<file path="config.mk">
export PLATFORM = ihp-sg13g2
export DESIGN_NAME = sequenciador_acoes
export DESIGN_NICKNAME = d
export VERILOG_FILES = /design/src/rtl/brinquedo_pkg.sv /design/src/rtl/debounce_botao.sv /design/src/rtl/sequenciador_acoes.sv
export SDC_FILE = /design/constraint.sdc
export NUM_CORES = 1
export LEC_CHECK = 0
export ABC_AREA = 0
export BUFFER_PORTS_ARGS = -buffer_cell sg13g2_buf_2
export CAP_MARGIN = 20
export CELL_PAD_IN_SITES_DETAIL_PLACEMENT = 1
export CELL_PAD_IN_SITES_GLOBAL_PLACEMENT = 1
export CORE_MARGIN = 24
export CORE_UTILIZATION = 32
export CTS_CLUSTER_DIAMETER = 40
export CTS_CLUSTER_SIZE = 7
export DETAILED_ROUTE_END_ITERATION = 16
export GPL_TIMING_DRIVEN = 0
export HOLD_SLACK_MARGIN = 0.02
export PLACE_DENSITY_LB_ADDON = 0.05
export SLEW_MARGIN = 25
export SYNTH_ARGS = -nofsm -noshare
export SYNTH_HDL_FRONTEND = slang
export SYNTH_HIERARCHICAL = 1
export SYNTH_SLANG_ARGS = --single-unit
</file>
<file path="constraint.sdc">
create_clock -name clock_entrada -period 1.5 [get_ports clock_entrada]
set_input_delay 0.15 -clock clock_entrada [delete_from_list [all_inputs] [get_ports clock_entrada]]
set_output_delay 0.15 -clock clock_entrada [all_outputs]
set_load 0.1 [all_outputs]
</file>
<file path="src/rtl/brinquedo_pkg.sv">
// Shared codes for the dog toy action sequencer: FSM state codes, speed codes
// and the number of base ticks per advance at each speed.
package brinquedo_pkg;

    localparam logic [1:0] EST_DESLIGADO = 2'b00;
    localparam logic [1:0] EST_RODANDO   = 2'b01;
    localparam logic [1:0] EST_PAUSADO   = 2'b10;
    localparam logic [1:0] EST_MANUAL    = 2'b11;

    localparam logic [1:0] SPD_LENTA  = 2'b00;
    localparam logic [1:0] SPD_MEDIA  = 2'b01;
    localparam logic [1:0] SPD_RAPIDA = 2'b10;
    localparam logic [1:0] SPD_MANUAL = 2'b11;

    localparam int unsigned N_LENTA  = 4;
    localparam int unsigned N_MEDIA  = 2;
    localparam int unsigned N_RAPIDA = 1;

    localparam int unsigned NUM_ACOES_PADRAO = 6;
    localparam int unsigned PASSO_W          = 2;
    localparam int unsigned ACAO_W           = 3;

    // Terminal value of the step counter for a given speed code
    function automatic logic [PASSO_W-1:0] passo_final(input logic [1:0] spd);
        case (spd)
            SPD_LENTA: return PASSO_W'(N_LENTA - 1);
            SPD_MEDIA: return PASSO_W'(N_MEDIA - 1);
            default:   return PASSO_W'(N_RAPIDA - 1);
        endcase
    endfunction

endpackage

</file>
<file path="src/rtl/debounce_botao.sv">
// Pushbutton conditioner: 2-FF synchronizer, stability counter and a
// single-cycle press event on an accepted 1->0 level change.
module debounce_botao #(
    parameter int unsigned DEBOUNCE_CYCLES = 500_000
) (
    input  logic clock_entrada,
    input  logic reset,
    input  logic botao_in,
    output logic press
);

    localparam int unsigned CNT_W = (DEBOUNCE_CYCLES > 1) ? $clog2(DEBOUNCE_CYCLES) : 1;
    localparam logic [CNT_W-1:0] CNT_FIM = CNT_W'(DEBOUNCE_CYCLES - 1);

    logic             s1_q, s1_d;
    logic             s2_q, s2_d;
    logic             estavel_q, estavel_d;
    logic             press_q, press_d;
    logic [CNT_W-1:0] cnt_q, cnt_d;

    // Any sample equal to the accepted level restarts the stability count
    always_comb begin
        s1_d      = botao_in;
        s2_d      = s1_q;
        estavel_d = estavel_q;
        cnt_d     = cnt_q;
        press_d   = 1'b0;
        if (s2_q == estavel_q) begin
            cnt_d = '0;
        end else if (cnt_q == CNT_FIM) begin
            estavel_d = s2_q;
            cnt_d     = '0;
            press_d   = ~s2_q;
        end else begin
            cnt_d = cnt_q + CNT_W'(1);
        end
    end

    always_ff @(posedge clock_entrada or posedge reset) begin
        if (reset) begin
            s1_q      <= 1'b0;
            s2_q      <= 1'b0;
            estavel_q <= 1'b0;
            press_q   <= 1'b0;
            cnt_q     <= '0;
        end else begin
            s1_q      <= s1_d;
            s2_q      <= s2_d;
            estavel_q <= estavel_d;
            press_q   <= press_d;
            cnt_q     <= cnt_d;
        end
    end

    assign press = press_q;

endmodule

</file>
<file path="src/rtl/sequenciador_acoes.sv">
// Action-index sequencer for the dog toy: synchronizes the switches, runs the
// base/step tick counters and the power/run/pause/manual FSM.
module sequenciador_acoes
    import brinquedo_pkg::*;
#(
    parameter int unsigned TICK_DIV        = 50_000_000 / 8,
    parameter int unsigned NUM_ACOES       = NUM_ACOES_PADRAO,
    parameter int unsigned DEBOUNCE_CYCLES = 500_000
) (
    input  logic       clock_entrada,
    input  logic       reset,
    input  logic       power,
    input  logic       botao_in,
    input  logic       chave1,
    input  logic       chave2,
    output logic [2:0] acoes,
    output logic [1:0] velocidade,
    output logic [1:0] estado,
    output logic       passo
);

    localparam int unsigned BASE_W = (TICK_DIV > 1) ? $clog2(TICK_DIV) : 1;
    localparam logic [BASE_W-1:0] BASE_FIM = BASE_W'(TICK_DIV - 1);
    localparam logic [ACAO_W-1:0] ACAO_FIM = ACAO_W'(NUM_ACOES - 1);

    logic               power_s1_q, power_s1_d;
    logic               power_s2_q, power_s2_d;
    logic [1:0]         chave_s1_q, chave_s1_d;
    logic [1:0]         velocidade_q, velocidade_d;
    logic [1:0]         estado_q, estado_d;
    logic [ACAO_W-1:0]  acoes_q, acoes_d;
    logic               passo_q, passo_d;
    logic [BASE_W-1:0]  base_q, base_d;
    logic [PASSO_W-1:0] step_q, step_d;

    logic               press;
    logic               spd_chg;
    logic               base_tick;
    logic               step_fim;
    logic [ACAO_W-1:0]  acoes_prox;
    logic [BASE_W-1:0]  base_inc;

    debounce_botao #(
        .DEBOUNCE_CYCLES(DEBOUNCE_CYCLES)
    ) u_debounce (
        .clock_entrada(clock_entrada),
        .reset        (reset),
        .botao_in     (botao_in),
        .press        (press)
    );

    // A speed change is acted on at the same edge velocidade takes its new value
    always_comb begin
        power_s1_d   = power;
        power_s2_d   = power_s1_q;
        chave_s1_d   = {chave2, chave1};
        velocidade_d = chave_s1_q;
        spd_chg      = (velocidade_d != velocidade_q);
        base_tick    = (base_q == BASE_FIM);
        step_fim     = (step_q == passo_final(velocidade_q));
        base_inc     = base_tick ? '0 : base_q + BASE_W'(1);
        acoes_prox   = (acoes_q == ACAO_FIM) ? '0 : acoes_q + ACAO_W'(1);
    end

    always_comb begin
        estado_d = estado_q;
        acoes_d  = acoes_q;
        base_d   = base_q;
        step_d   = step_q;
        passo_d  = 1'b0;
        if (!power_s2_q) begin
            estado_d = EST_DESLIGADO;
            acoes_d  = '0;
            base_d   = '0;
            step_d   = '0;
        end else begin
            case (estado_q)
                EST_DESLIGADO: begin
                    acoes_d  = '0;
                    base_d   = '0;
                    step_d   = '0;
                    estado_d = (velocidade_d == SPD_MANUAL) ? EST_MANUAL : EST_RODANDO;
                end
                EST_RODANDO: begin
                    if (spd_chg) begin
                        step_d = '0;
                        if (velocidade_d == SPD_MANUAL) begin
                            estado_d = EST_MANUAL;
                            base_d   = '0;
                        end else begin
                            base_d = base_inc;
                        end
                    end else if (press) begin
                        estado_d = EST_PAUSADO;
                    end else begin
                        base_d = base_inc;
                        if (base_tick) begin
                            if (step_fim) begin
                                step_d  = '0;
                                acoes_d = acoes_prox;
                                passo_d = 1'b1;
                            end else begin
                                step_d = step_q + PASSO_W'(1);
                            end
                        end
                    end
                end
                EST_PAUSADO: begin
                    if (spd_chg) begin
                        step_d = '0;
                    end else if (press) begin
                        // Resuming with the manual code parked goes straight to manual
                        if (velocidade_d == SPD_MANUAL) begin
                            estado_d = EST_MANUAL;
                            base_d   = '0;
                            step_d   = '0;
                        end else begin
                            estado_d = EST_RODANDO;
                        end
                    end
                end
                default: begin
                    base_d = '0;
                    step_d = '0;
                    if (spd_chg) begin
                        estado_d = EST_RODANDO;
                    end else if (press) begin
                        acoes_d = acoes_prox;
                        passo_d = 1'b1;
                    end
                end
            endcase
        end
    end

    always_ff @(posedge clock_entrada or posedge reset) begin
        if (reset) begin
            power_s1_q   <= 1'b0;
            power_s2_q   <= 1'b0;
            chave_s1_q   <= 2'b00;
            velocidade_q <= 2'b00;
            estado_q     <= EST_DESLIGADO;
            acoes_q      <= '0;
            passo_q      <= 1'b0;
            base_q       <= '0;
            step_q       <= '0;
        end else begin
            power_s1_q   <= power_s1_d;
            power_s2_q   <= power_s2_d;
            chave_s1_q   <= chave_s1_d;
            velocidade_q <= velocidade_d;
            estado_q     <= estado_d;
            acoes_q      <= acoes_d;
            passo_q      <= passo_d;
            base_q       <= base_d;
            step_q       <= step_d;
        end
    end

    assign acoes      = acoes_q;
    assign velocidade = velocidade_q;
    assign estado     = estado_q;
    assign passo      = passo_q;

endmodule
</file>
==> results of run 1 <==
## cells in the final DEF, fill, tap and decap left out, types with 3 or more instances in the layout
cell type / instances
a21o_1: 6
a21oi_1: 9
and2_1: 5
and3_1: 3
and4_1: 3
and4_2: 3
buf_1: 40
buf_2: 24
buf_4: 3
buf_8: 19
dfrbpq_1: 50
dfrbpq_2: 10
dlygate4sd3_1: 4
inv_1: 24
mux2_1: 3
nand2_1: 20
nand3_1: 15
nand4_1: 19
nor2_1: 36
nor2_2: 3
nor2b_1: 3
nor3_1: 16
nor3_2: 3
nor4_1: 14
nor4_2: 4
o21ai_1: 23
or2_1: 3
xnor2_1: 16
xor2_1: 17
## final cells by class
type / instances / area [um^2]
Multi-Input combinational cell: 239 / 2531
Inverter: 20 / 108.9
Clock inverter: 4 / 21.77
Clock buffer: 28 / 471.7
Buffer: 9 / 85.28
Fill cell: 1194 / 10340
Sequential cell: 60 / 2957
Timing Repair Buffer: 53 / 508.0
## state kept, by name, summed over array words and instances, names as in the netlist
register	count
power_s2_q	1
u_debounce/s1_q	1
step_q	2
chave_s1_q	2
power_s1_q	1
passo	1
u_debounce/estavel_q	1
u_debounce/cnt_q	19
estado	2
velocidade	2
base_q	23
acoes	3
u_debounce/press	1
u_debounce/s2_q	1
## power groups by stage
stage | Clock [mW] | Sequential, mW | Combinational [mW]
5_1_grt | 1.51 | 2.21 | 0.219
4_1_cts | 1.43 | 2.20 | 0.192
6_report | 1.39 | 2.21 | 0.197
2_1_floorplan | 0 | 2.25 | 0.0843
3_3_place_gp | 0 | 2.23 | 0.155
3_5_place_dp | 0 | 2.22 | 0.175
## timing repair
action / 4_1_cts / 5_1_grt
pin swaps: 4 / 6
endpoints found under the setup margin: 24 / 23
endpoints found under the hold margin: 4 / 0
resized for setup: 10 / 20
hold buffers: 4 / 0
setup buffers: 9 / 4
## cell families (layout without fill, tap and decap cells)
kind of cell           after synthesis  count (layout)  share of synthesized area (%)
AND/OR/NAND/NOR                    159             159                          26.98
XOR/XNOR                            33              33                          8.519
buffers and inverters               29             114                          3.421
AO/OA/AOI/OAI                       44              44                          7.840
flip-flops                          60              60                          52.28
multiplexers                         3               3                         0.9681
## worst max-delay path: stages, from the launching register on
cell and delay, ps:
dfrbpq_2 220, nand4_1 120, buf_2 110, nor3_2 130, and4_1 210, buf_8 80, buf_2 120, nand4_1 130
xor2_1 120, nor2_1 50
## through the flow
step | hold WS (ps) | TNS [ps] | setup WS (ps) | std cells
6_report | 193.6 | 0 | 85.69 | 413
5_1_grt | 202.0 | -82.18 | -28.96 | 413
4_1_cts | 194.4 | 0 | 9.621 | 409
3_5_place_dp | 185.3 | -2992 | -265.0 | 364
3_3_place_gp | 184.7 | -868.6 | -100.0 | 341
2_1_floorplan | 182.2 | 0 | 123.6 | 328
## layer usage
layer / vias up / part of all wire, % / GRT usage (%)
Metal5: - / 0 / 0
Metal1: 1367 / - / -
Metal2: 1196 / 51 / 11.03
Metal3: 23 / 47 / 8.229
Metal4: 0 / 1.1 / 0
## worst max-delay path by stage
stage,cells after the start,endpoint,startpoint
floorplan,7,base_q[19],velocidade[1]
global placement,7,base_q[19],chave_s1_q[1]
detailed placement,10,base_q[18],chave_s1_q[1]
CTS,10,base_q[18],chave_s1_q[1]
global route,8,acoes[2],velocidade[1]
finish,9,base_q[22],base_q[0]
==> results.sh, run 1 <==
export IMPL_r2r_end="base_q[22]"
export IMPL_grt_max_degree=17
export IMPL_viasPerCell=6.262
export IMPL_hp_start="power_s1_q"
export IMPL_clock_power_share_pct=36.7
export IMPL_max_cap_violations=0
export IMPL_metal3_length_um=5226
export IMPL_rr_startpoint="base_q[0]"
export IMPL_crit_path_start_kind="register"
export IMPL_status="complete, but fails checks"
export IMPL_total_power_mw=3.798
export IMPL_num_rows=34
export IMPL_irDropWorstVdd_mv=8.818
export IMPL_grt_overflow=0
export IMPL_syn2layout_area_growth_pct=18.88
export IMPL_synthFlopType="dfrbpq_1"
export IMPL_grt_util_all_layers_pct=4.745
export IMPL_num_nets_final=406
export IMPL_antenna_cells=0
export IMPL_wl_per_cell_um=26.67
export IMPL_clock_sinks=60
export IMPL_holdPathStages=0
export IMPL_comb_power_share_pct=5.2
export IMPL_timing_final_crit_share_pct=94.29
export IMPL_netlist_area_mm2=0.005623
export IMPL_setup_violations=0
export IMPL_drt_iter0_markers=106
export IMPL_swShare_pct=17.08
export IMPL_gp_congestion=0.4703
export IMPL_seq_area_frac_synth_pct=52.28
export IMPL_final_cell_area_mm2=0.006684
export IMPL_yosysTopAreaCellShare_pct=52.28
export IMPL_placed_area_mm2=0.005915
export IMPL_end_kind="register"
export IMPL_pwr_share_seq_pct=58.1
export IMPL_clk_pin_slew_ps=30
export IMPL_min_path_type="reg -> reg"
export IMPL_die_y_um=180.6
export IMPL_antenna_left=0
export IMPL_antenna_found_initial=0
export IMPL_wl_metal2_um=5666
export IMPL_slew_headroom_pct=83.52
export IMPL_synth_distinct_cells=34
export IMPL_arrival_ps=1630
export IMPL_drv_fanout=1
export IMPL_synth_seq_cells=60
export IMPL_yosysTopAreaCell="dfrbpq_1"
export IMPL_p_per_area_mw_per_mm2=568.2
export IMPL_synth_common_cells="60 x dfrbpq_1, 37 x nor2_1, 23 x o21ai_1"
export IMPL_synth_nets=334
export IMPL_core_area_mm2=0.01703
export IMPL_syn_inst=328
export IMPL_finalMaxSlewViolations=0
export IMPL_initial_core_util_pct=33.02
export IMPL_rrSetupSlack_ps=90
export IMPL_leakage_nw=641.0
export IMPL_wl_metal4_um=120
export IMPL_clk_latency_ps=330
export IMPL_root_buffer="buf_4"
export IMPL_vias=2586
export IMPL_p_int_mw=3.149
export IMPL_drc=0
export IMPL_crit_type="reg -> reg"
export IMPL_grt_pass1_vias=2856
export IMPL_cts_tree="done"
export IMPL_yosys_warnings=4
export IMPL_drive_gt1_share_pct=18.16
export IMPL_violations="fanout limit"
export IMPL_fin_skew_ps=7.947
export IMPL_syn_area_per_cell_um2=17.14
export IMPL_die_w_um=180.6
export IMPL_rr_worst_depth=9
export IMPL_io_pin_count=14
export IMPL_io_buffers=13
export IMPL_grt_setup_unrepaired="yes"
export IMPL_grt_pass1_wl_um=17850
export IMPL_period_needed_ps=1414
export IMPL_worstPathRequired_ps=1710
export IMPL_first_pass_iters=4
export IMPL_switchingPower_uw=648.7
export IMPL_crit_path_max_fanout=8
export IMPL_hpwl_um=8055
export IMPL_min_to="power_s2_q"
export IMPL_clock_tree_buffer_depth=2
export IMPL_cts_buffers=17
export IMPL_synth_most_common_cell="dfrbpq_1"
export IMPL_hold_viol=0
export IMPL_cts_max_level=4
export IMPL_tap_cells=0
export IMPL_finalWirelength_um=11010
export IMPL_dieArea_mm2=0.03260
export IMPL_max_freq_ghz=0.7071
export IMPL_worst_pin_slew_ps=413.3
export IMPL_final_util_pct=39.26
export IMPL_synth_area_top_cells="dfrbpq_1 52%, nor2_1 4.8%, xor2_1 4.4%"
Power figures use the tool's default switching activity.
==> inputs of run 2 (changes only) <==
--- a/config.mk
+++ b/config.mk
@@ -5,7 +5,7 @@
 export SDC_FILE = /design/constraint.sdc
 export NUM_CORES = 1
 export LEC_CHECK = 0
-export ABC_AREA = 0
+export ABC_AREA = 1
 export BUFFER_PORTS_ARGS = -buffer_cell sg13g2_buf_2
 export CAP_MARGIN = 20
 export CELL_PAD_IN_SITES_DETAIL_PLACEMENT = 1
==> results.sh, run 2 <==
export IMPL_fin_skew_ps=3.880
export IMPL_finalSetupTns_ps=-43.89
export IMPL_synth_seq_cells=60
export IMPL_cp_startpoint="u_debounce/cnt_q[2]"
export IMPL_drive_gt1_share_pct=16.29
export IMPL_tap_cells=0
export IMPL_drt_iter0_markers=77
export IMPL_setup_violations=3
export IMPL_core_area_mm2=0.01629
export IMPL_end_kind="register"
export IMPL_clock_sinks=60
export IMPL_wl_per_cell_um=23.32
export IMPL_io_pin_count=14
export IMPL_grt_max_degree=17
export IMPL_drc=0
export IMPL_dieArea_mm2=0.03201
export IMPL_multiInputGateArea_mm2=0.002261
export IMPL_use_metal3_pct=7.281
export IMPL_hpwl_um=7490
export IMPL_antenna_found_initial=0
export IMPL_first_pass_iters=4
export IMPL_crit_path_max_fanout=5
export IMPL_crit_type="reg -> reg"
export IMPL_crit_path_start_kind="register"
export IMPL_viasPerCell=5.663
export IMPL_grt_pass1_vias=2765
export IMPL_yosysTopAreaCell="dfrbpq_1"
export IMPL_leakage_nw=597.4
export IMPL_irDropWorstVdd_mv=21.30
export IMPL_largest_register_ffs=23
export IMPL_io_buffers=13
export IMPL_grt_overflow=0
export IMPL_slew_headroom_pct=89.70
export IMPL_place_ws_ps=-308.7
export IMPL_timing_final_crit_share_pct=101.4
export IMPL_p_per_area_mw_per_mm2=666.1
export IMPL_critPathMaxStageDelay_ps=190
export IMPL_fillCellCount=1175
export IMPL_seq_area_frac_synth_pct=53.59
export IMPL_num_rows=33
export IMPL_initial_core_util_pct=33.68
export IMPL_finalWirelength_um=10450
export IMPL_die_w_um=178.9
export IMPL_synth_most_common_cell="nor2_1"
export IMPL_cts_tree="done"
export IMPL_cts_max_level=4
export IMPL_gr_max_usage_layer="Metal2"
export IMPL_crit_path_frequent_cell="nor3_2"
export IMPL_vias=2537
export IMPL_grt_util_all_layers_pct=4.702
export IMPL_cts_buffers=17
export IMPL_synthFlopType="dfrbpq_1"
export IMPL_synth_nets=375
export IMPL_period_needed_ps=1520
export IMPL_syn_area_per_cell_um2=14.86
export IMPL_yosysTopAreaCellShare_pct=53.59
export IMPL_final_util_pct=39.80
export IMPL_rr_startpoint="u_debounce/cnt_q[2]"
export IMPL_max_freq_ghz=0.6577
export IMPL_min_path_type="in -> async"
export IMPL_final_cell_mix="60 x inv_1, 58 x nor2_1, 56 x dfrbpq_1, 47 x nand2_1, 37 x buf_1"
export IMPL_cp_cell_sequence="nand3_1 > nor3_2 > nand4_1 > nor3_2 > nand4_1 > nor3_2 > buf_2 > nand2_2 > nand2_2 > and3_1"
export IMPL_layout_commonest_cell="inv_1"
export IMPL_die_y_um=178.9
export IMPL_clk_latency_ps=330
export IMPL_seq_area_mm2=0.002947
export IMPL_final_cells=448
export IMPL_placed_cells=394
export IMPL_status="complete, but fails checks"
export IMPL_max_cap_violations=0
export IMPL_yosys_warnings=4
export IMPL_top_register="base_q"
export IMPL_finalMaxSlewViolations=0
export IMPL_num_nets_final=452
export IMPL_metal4_usage_pct=0
export IMPL_use_metal2_pct=12.06
export IMPL_slowest_stage="dfrbpq_2"
export IMPL_antenna_cells=0
export IMPL_syn_inst=369
export IMPL_root_buffer="buf_4"
export IMPL_grt_pass1_wl_um=16740
export IMPL_gp_congestion=0.4404
export IMPL_synth_area_top_cells="dfrbpq_1 54%, nor2_1 8.3%, nand2_1 6.6%"
export IMPL_netlist_area_mm2=0.005485
export IMPL_clock_tree_buffer_depth=2
export IMPL_worstPathRequired_ps=1710
export IMPL_worst_pin_slew_ps=258.3
export IMPL_synth_common_cells="63 x nor2_1, 60 x dfrbpq_1, 57 x inv_1"
export IMPL_violations="fanout limit, setup timing"
export IMPL_synth_distinct_cells=30
export IMPL_antenna_left=0
export IMPL_arrival_ps=1730
export IMPL_clk_pin_slew_ps=30
export IMPL_syn2layout_area_growth_pct=18.16
export IMPL_grt_setup_unrepaired="yes"
export IMPL_hold_viol=0
export IMPL_drv_fanout=1
export IMPL_worst_slack_ps=-20.49
-- run 2: cell types whose count changed after synthesis, moves of 6 or more --
cell     change
buf_1        -6
inv_1       +37
nand2_1     +29
nand4_1     -12
nor2_1      +26
nor3_1      +21
nor4_1      -13
o21ai_1      -6
xnor2_1     -12
xor2_1      -16
-- run 2: per-layer routing --
| metal | wire, um | up-vias |
|---|---|---|
| Metal5 | 10 | - |
| Metal4 | 38 | 2 |
| Metal3 | 4344 | 11 |
| Metal2 | 6054 | 1125 |
| Metal1 | - | 1399 |
-- run 2: path summary, 6_finish.rpt --
kind	to	slack (ps)	cells after the start
hold reg to reg	power_s2_q	190	0
min in group clock_entrada	power_s2_q	190	0
setup reg to reg	u_debounce/cnt_q[17]	-20	10
hold / removal	base_q[4]	170	3
max in group asynchronous	step_q[1]	770	5
setup / recovery	u_debounce/cnt_q[17]	-20	10
-- run 2: cell families (layout without fill, tap and decap cells) --
family	after synthesis	in the layout	synth area share (%)
compound gates	32	32	5.491
xor+xnor	5	5	1.323
simple gates	211	211	33.28
flops	60	60	53.59
buf+inv	61	140	6.318
-- run 2: area by class of cell --
cell class	instances	share of cell area, %
flip-flops and latches	60	45.46
clock inverters	4	0.3359
repair buffers	58	7.895
multi-input cells	248	34.88
plain buffers	2	0.3359
clock buffers	17	6.047
inverters	59	5.039
-- run 2: metrics by stage --
stage                     power (mW)  area [um^2]  hold slack (ps)
after global routing           4.520         6481            178.1
after CTS                      4.336         6309            175.7
after floorplan                2.820         5485            182.2
after global placement         2.992         5603            185.4
final                          4.317         6481            175.0
after detailed placement       3.004         5690            185.6
-- run 2: what timing repair did --
| item | CTS | global route |
|---|---|---|
| resized for setup | 6 | 14 |
| hold buffers | 4 | 0 |
| pin swaps | 13 | 16 |
| endpoints found under the setup margin | 18 | 29 |
| gates cloned | 0 | 0 |
| setup buffers | 18 | 14 |
| endpoints found under the hold margin | 4 | 0 |
-- run 2: power breakdown --
group / switching [mW] / internal (mW)
logic: 0.508 / 0.197
registers: 0.0579 / 2.28
clock network: 0.465 / 0.810
-- run 2: critical path: cells and delay by family (launching register included) --
kind / cells / cell delay (ps)
buffers and inverters: 1 / 130
DFF: 1 / 190
and+or+nand+nor: 9 / 1100
==> inputs of run 3 (changes only) <==
--- a/config.mk
+++ b/config.mk
@@ -5,7 +5,6 @@
 export SDC_FILE = /design/constraint.sdc
 export NUM_CORES = 1
 export LEC_CHECK = 0
-export ABC_AREA = 1
 export BUFFER_PORTS_ARGS = -buffer_cell sg13g2_buf_2
 export CAP_MARGIN = 20
 export CELL_PAD_IN_SITES_DETAIL_PLACEMENT = 1
==> constraint.sdc (replaced) <==
create_clock -name clock_entrada -period 1.7 [get_ports clock_entrada]
set_input_delay 0.17 -clock clock_entrada [delete_from_list [all_inputs] [get_ports clock_entrada]]
set_output_delay 0.17 -clock clock_entrada [all_outputs]
set_load 0.1 [all_outputs]
==> results.sh, run 3 (same netlist as run 1, synthesis figures left out) <==
export IMPL_slew_headroom_pct=83.58
export IMPL_total_power_mw=3.231
export IMPL_finalWirelength_um=10750
export IMPL_drc=0
export IMPL_grt_setup_unrepaired="no"
export IMPL_cts_tree="done"
export IMPL_fin_skew_ps=6.850
export IMPL_syn2layout_area_growth_pct=14.65
export IMPL_fillCellCount=1187
export IMPL_clock_tree_buffer_depth=2
export IMPL_final_cell_mix="60 x dfrbpq_1, 36 x nor2_1, 32 x buf_1, 24 x inv_1, 23 x o21ai_1"
export IMPL_worst_slack_ps=158.8
export IMPL_root_buffer="buf_4"
export IMPL_max_cap_violations=0
export IMPL_max_freq_ghz=0.6488
export IMPL_rr_startpoint="base_q[0]"
export IMPL_antenna_cells=0
export IMPL_cts_buffers=17
export IMPL_io_buffers=13
export IMPL_drv_fanout=1
export IMPL_status="complete, but fails checks"
export IMPL_hold_viol=0
export IMPL_worst_pin_slew_ps=411.6
export IMPL_antenna_found_initial=0
export IMPL_largest_register_ffs=23
export IMPL_placed_cells=364
export IMPL_viasPerCell=6.357
export IMPL_top_register="base_q"
export IMPL_core_area_mm2=0.01703
export IMPL_rr_worst_depth=9
export IMPL_crit_type="reg -> reg"
export IMPL_grt_max_degree=17
export IMPL_leakage_nw=658.4
export IMPL_dieArea_mm2=0.03260
export IMPL_hpwl_um=7998
export IMPL_finalSetupTns_ps=0
export IMPL_clk_latency_ps=330
export IMPL_drt_iter0_markers=59
export IMPL_vias=2511
export IMPL_grt_pass1_vias=2676
export IMPL_clk_pin_slew_ps=30
export IMPL_first_pass_iters=4
export IMPL_final_util_pct=37.86
export IMPL_irDropWorstVdd_mv=4.930
export IMPL_min_to="power_s2_q"
export IMPL_die_w_um=180.6
export IMPL_drive_gt1_share_pct=12.15
export IMPL_final_cells=395
export IMPL_timing_final_crit_share_pct=90.66
export IMPL_gp_congestion=0.4719
export IMPL_die_y_um=180.6
export IMPL_setup_violations=0
export IMPL_wl_per_cell_um=27.21
export IMPL_num_nets_final=399
export IMPL_crit_path_max_fanout=8
export IMPL_end_kind="register"
export IMPL_finalMaxSlewViolations=0
export IMPL_grt_overflow=0
export IMPL_holdPathStages=0
export IMPL_period_needed_ps=1541
export IMPL_worstPathRequired_ps=1910
export IMPL_holdWs_ps=192.8
export IMPL_initial_core_util_pct=33.02
export IMPL_place_ws_ps=-65.61
export IMPL_r2r_end="base_q[22]"
export IMPL_grt_util_all_layers_pct=4.644
export IMPL_violations="fanout limit"
export IMPL_layout_commonest_cell="dfrbpq_1"
export IMPL_num_rows=34
export IMPL_clock_sinks=60
export IMPL_crit_path_start_kind="register"
export IMPL_arrival_ps=1760
export IMPL_cts_max_level=4
export IMPL_placed_area_mm2=0.005908
export IMPL_hp_start="power_s1_q"
export IMPL_io_pin_count=14
export IMPL_tap_cells=0
export IMPL_p_per_area_mw_per_mm2=501.2
export IMPL_grt_pass1_wl_um=17240
export IMPL_rrSetupSlack_ps=160
export IMPL_antenna_left=0
export IMPL_min_path_type="reg -> reg"
export IMPL_final_cell_area_mm2=0.006447
==> run 3: repair_timing <==
item                                    in CTS  in global routing
setup buffers                                2                  4
hold buffers                                 4                  0
pin swaps                                    1                  0
gates resized for setup                      1                  4
endpoints found under the setup margin      10                 12
endpoints found under the hold margin        4                  0
==> run 3: layout make-up <==
type                            count  area [um^2]  area share, %
Multi-Input combinational cell    239         2495          38.70
Timing Repair Buffer               46        406.4          6.305
Sequential cell                    60         2939          45.60
Inverter                           20        108.9          1.689
Buffer                              9        83.46          1.295
Clock buffer                       17        391.9          6.079
Clock inverter                      4        21.77         0.3377
==> run 3: critical path, cell delays in order, from the launching register on <==
cell and delay (ps):
dfrbpq_1 260, nand4_1 140, buf_2 110, nor3_2 130, and4_1 210, buf_8 80, buf_1 160, nand4_1 170
xor2_1 130, nor2_1 50
==> run 3: how the worst max path moves through the flow <==
stage | startpoint | end | slack (ps)
after global placement | chave_s1_q[1] | base_q[19] | 100
after CTS | chave_s1_q[1] | base_q[18] | 9
after detailed placement | chave_s1_q[1] | base_q[18] | -70
after global routing | estado[1] | base_q[4] | 8
final | base_q[0] | base_q[22] | 160
after floorplan | velocidade[1] | base_q[19] | 120
==> run 3: routing by layer <==
metal	vias to the layer above	track usage, %	wire length (um)
Metal1	1351	-	-
Metal2	1154	10.52	5433
Metal3	6	8.271	5260
Metal4	0	0	54
Metal5	-	0	0
==> run 3: report_power, final <==
part / switching (mW) / internal [mW]
clock network: 0.414 / 0.715
logic: 0.111 / 0.0499
registers: 0.0150 / 1.93
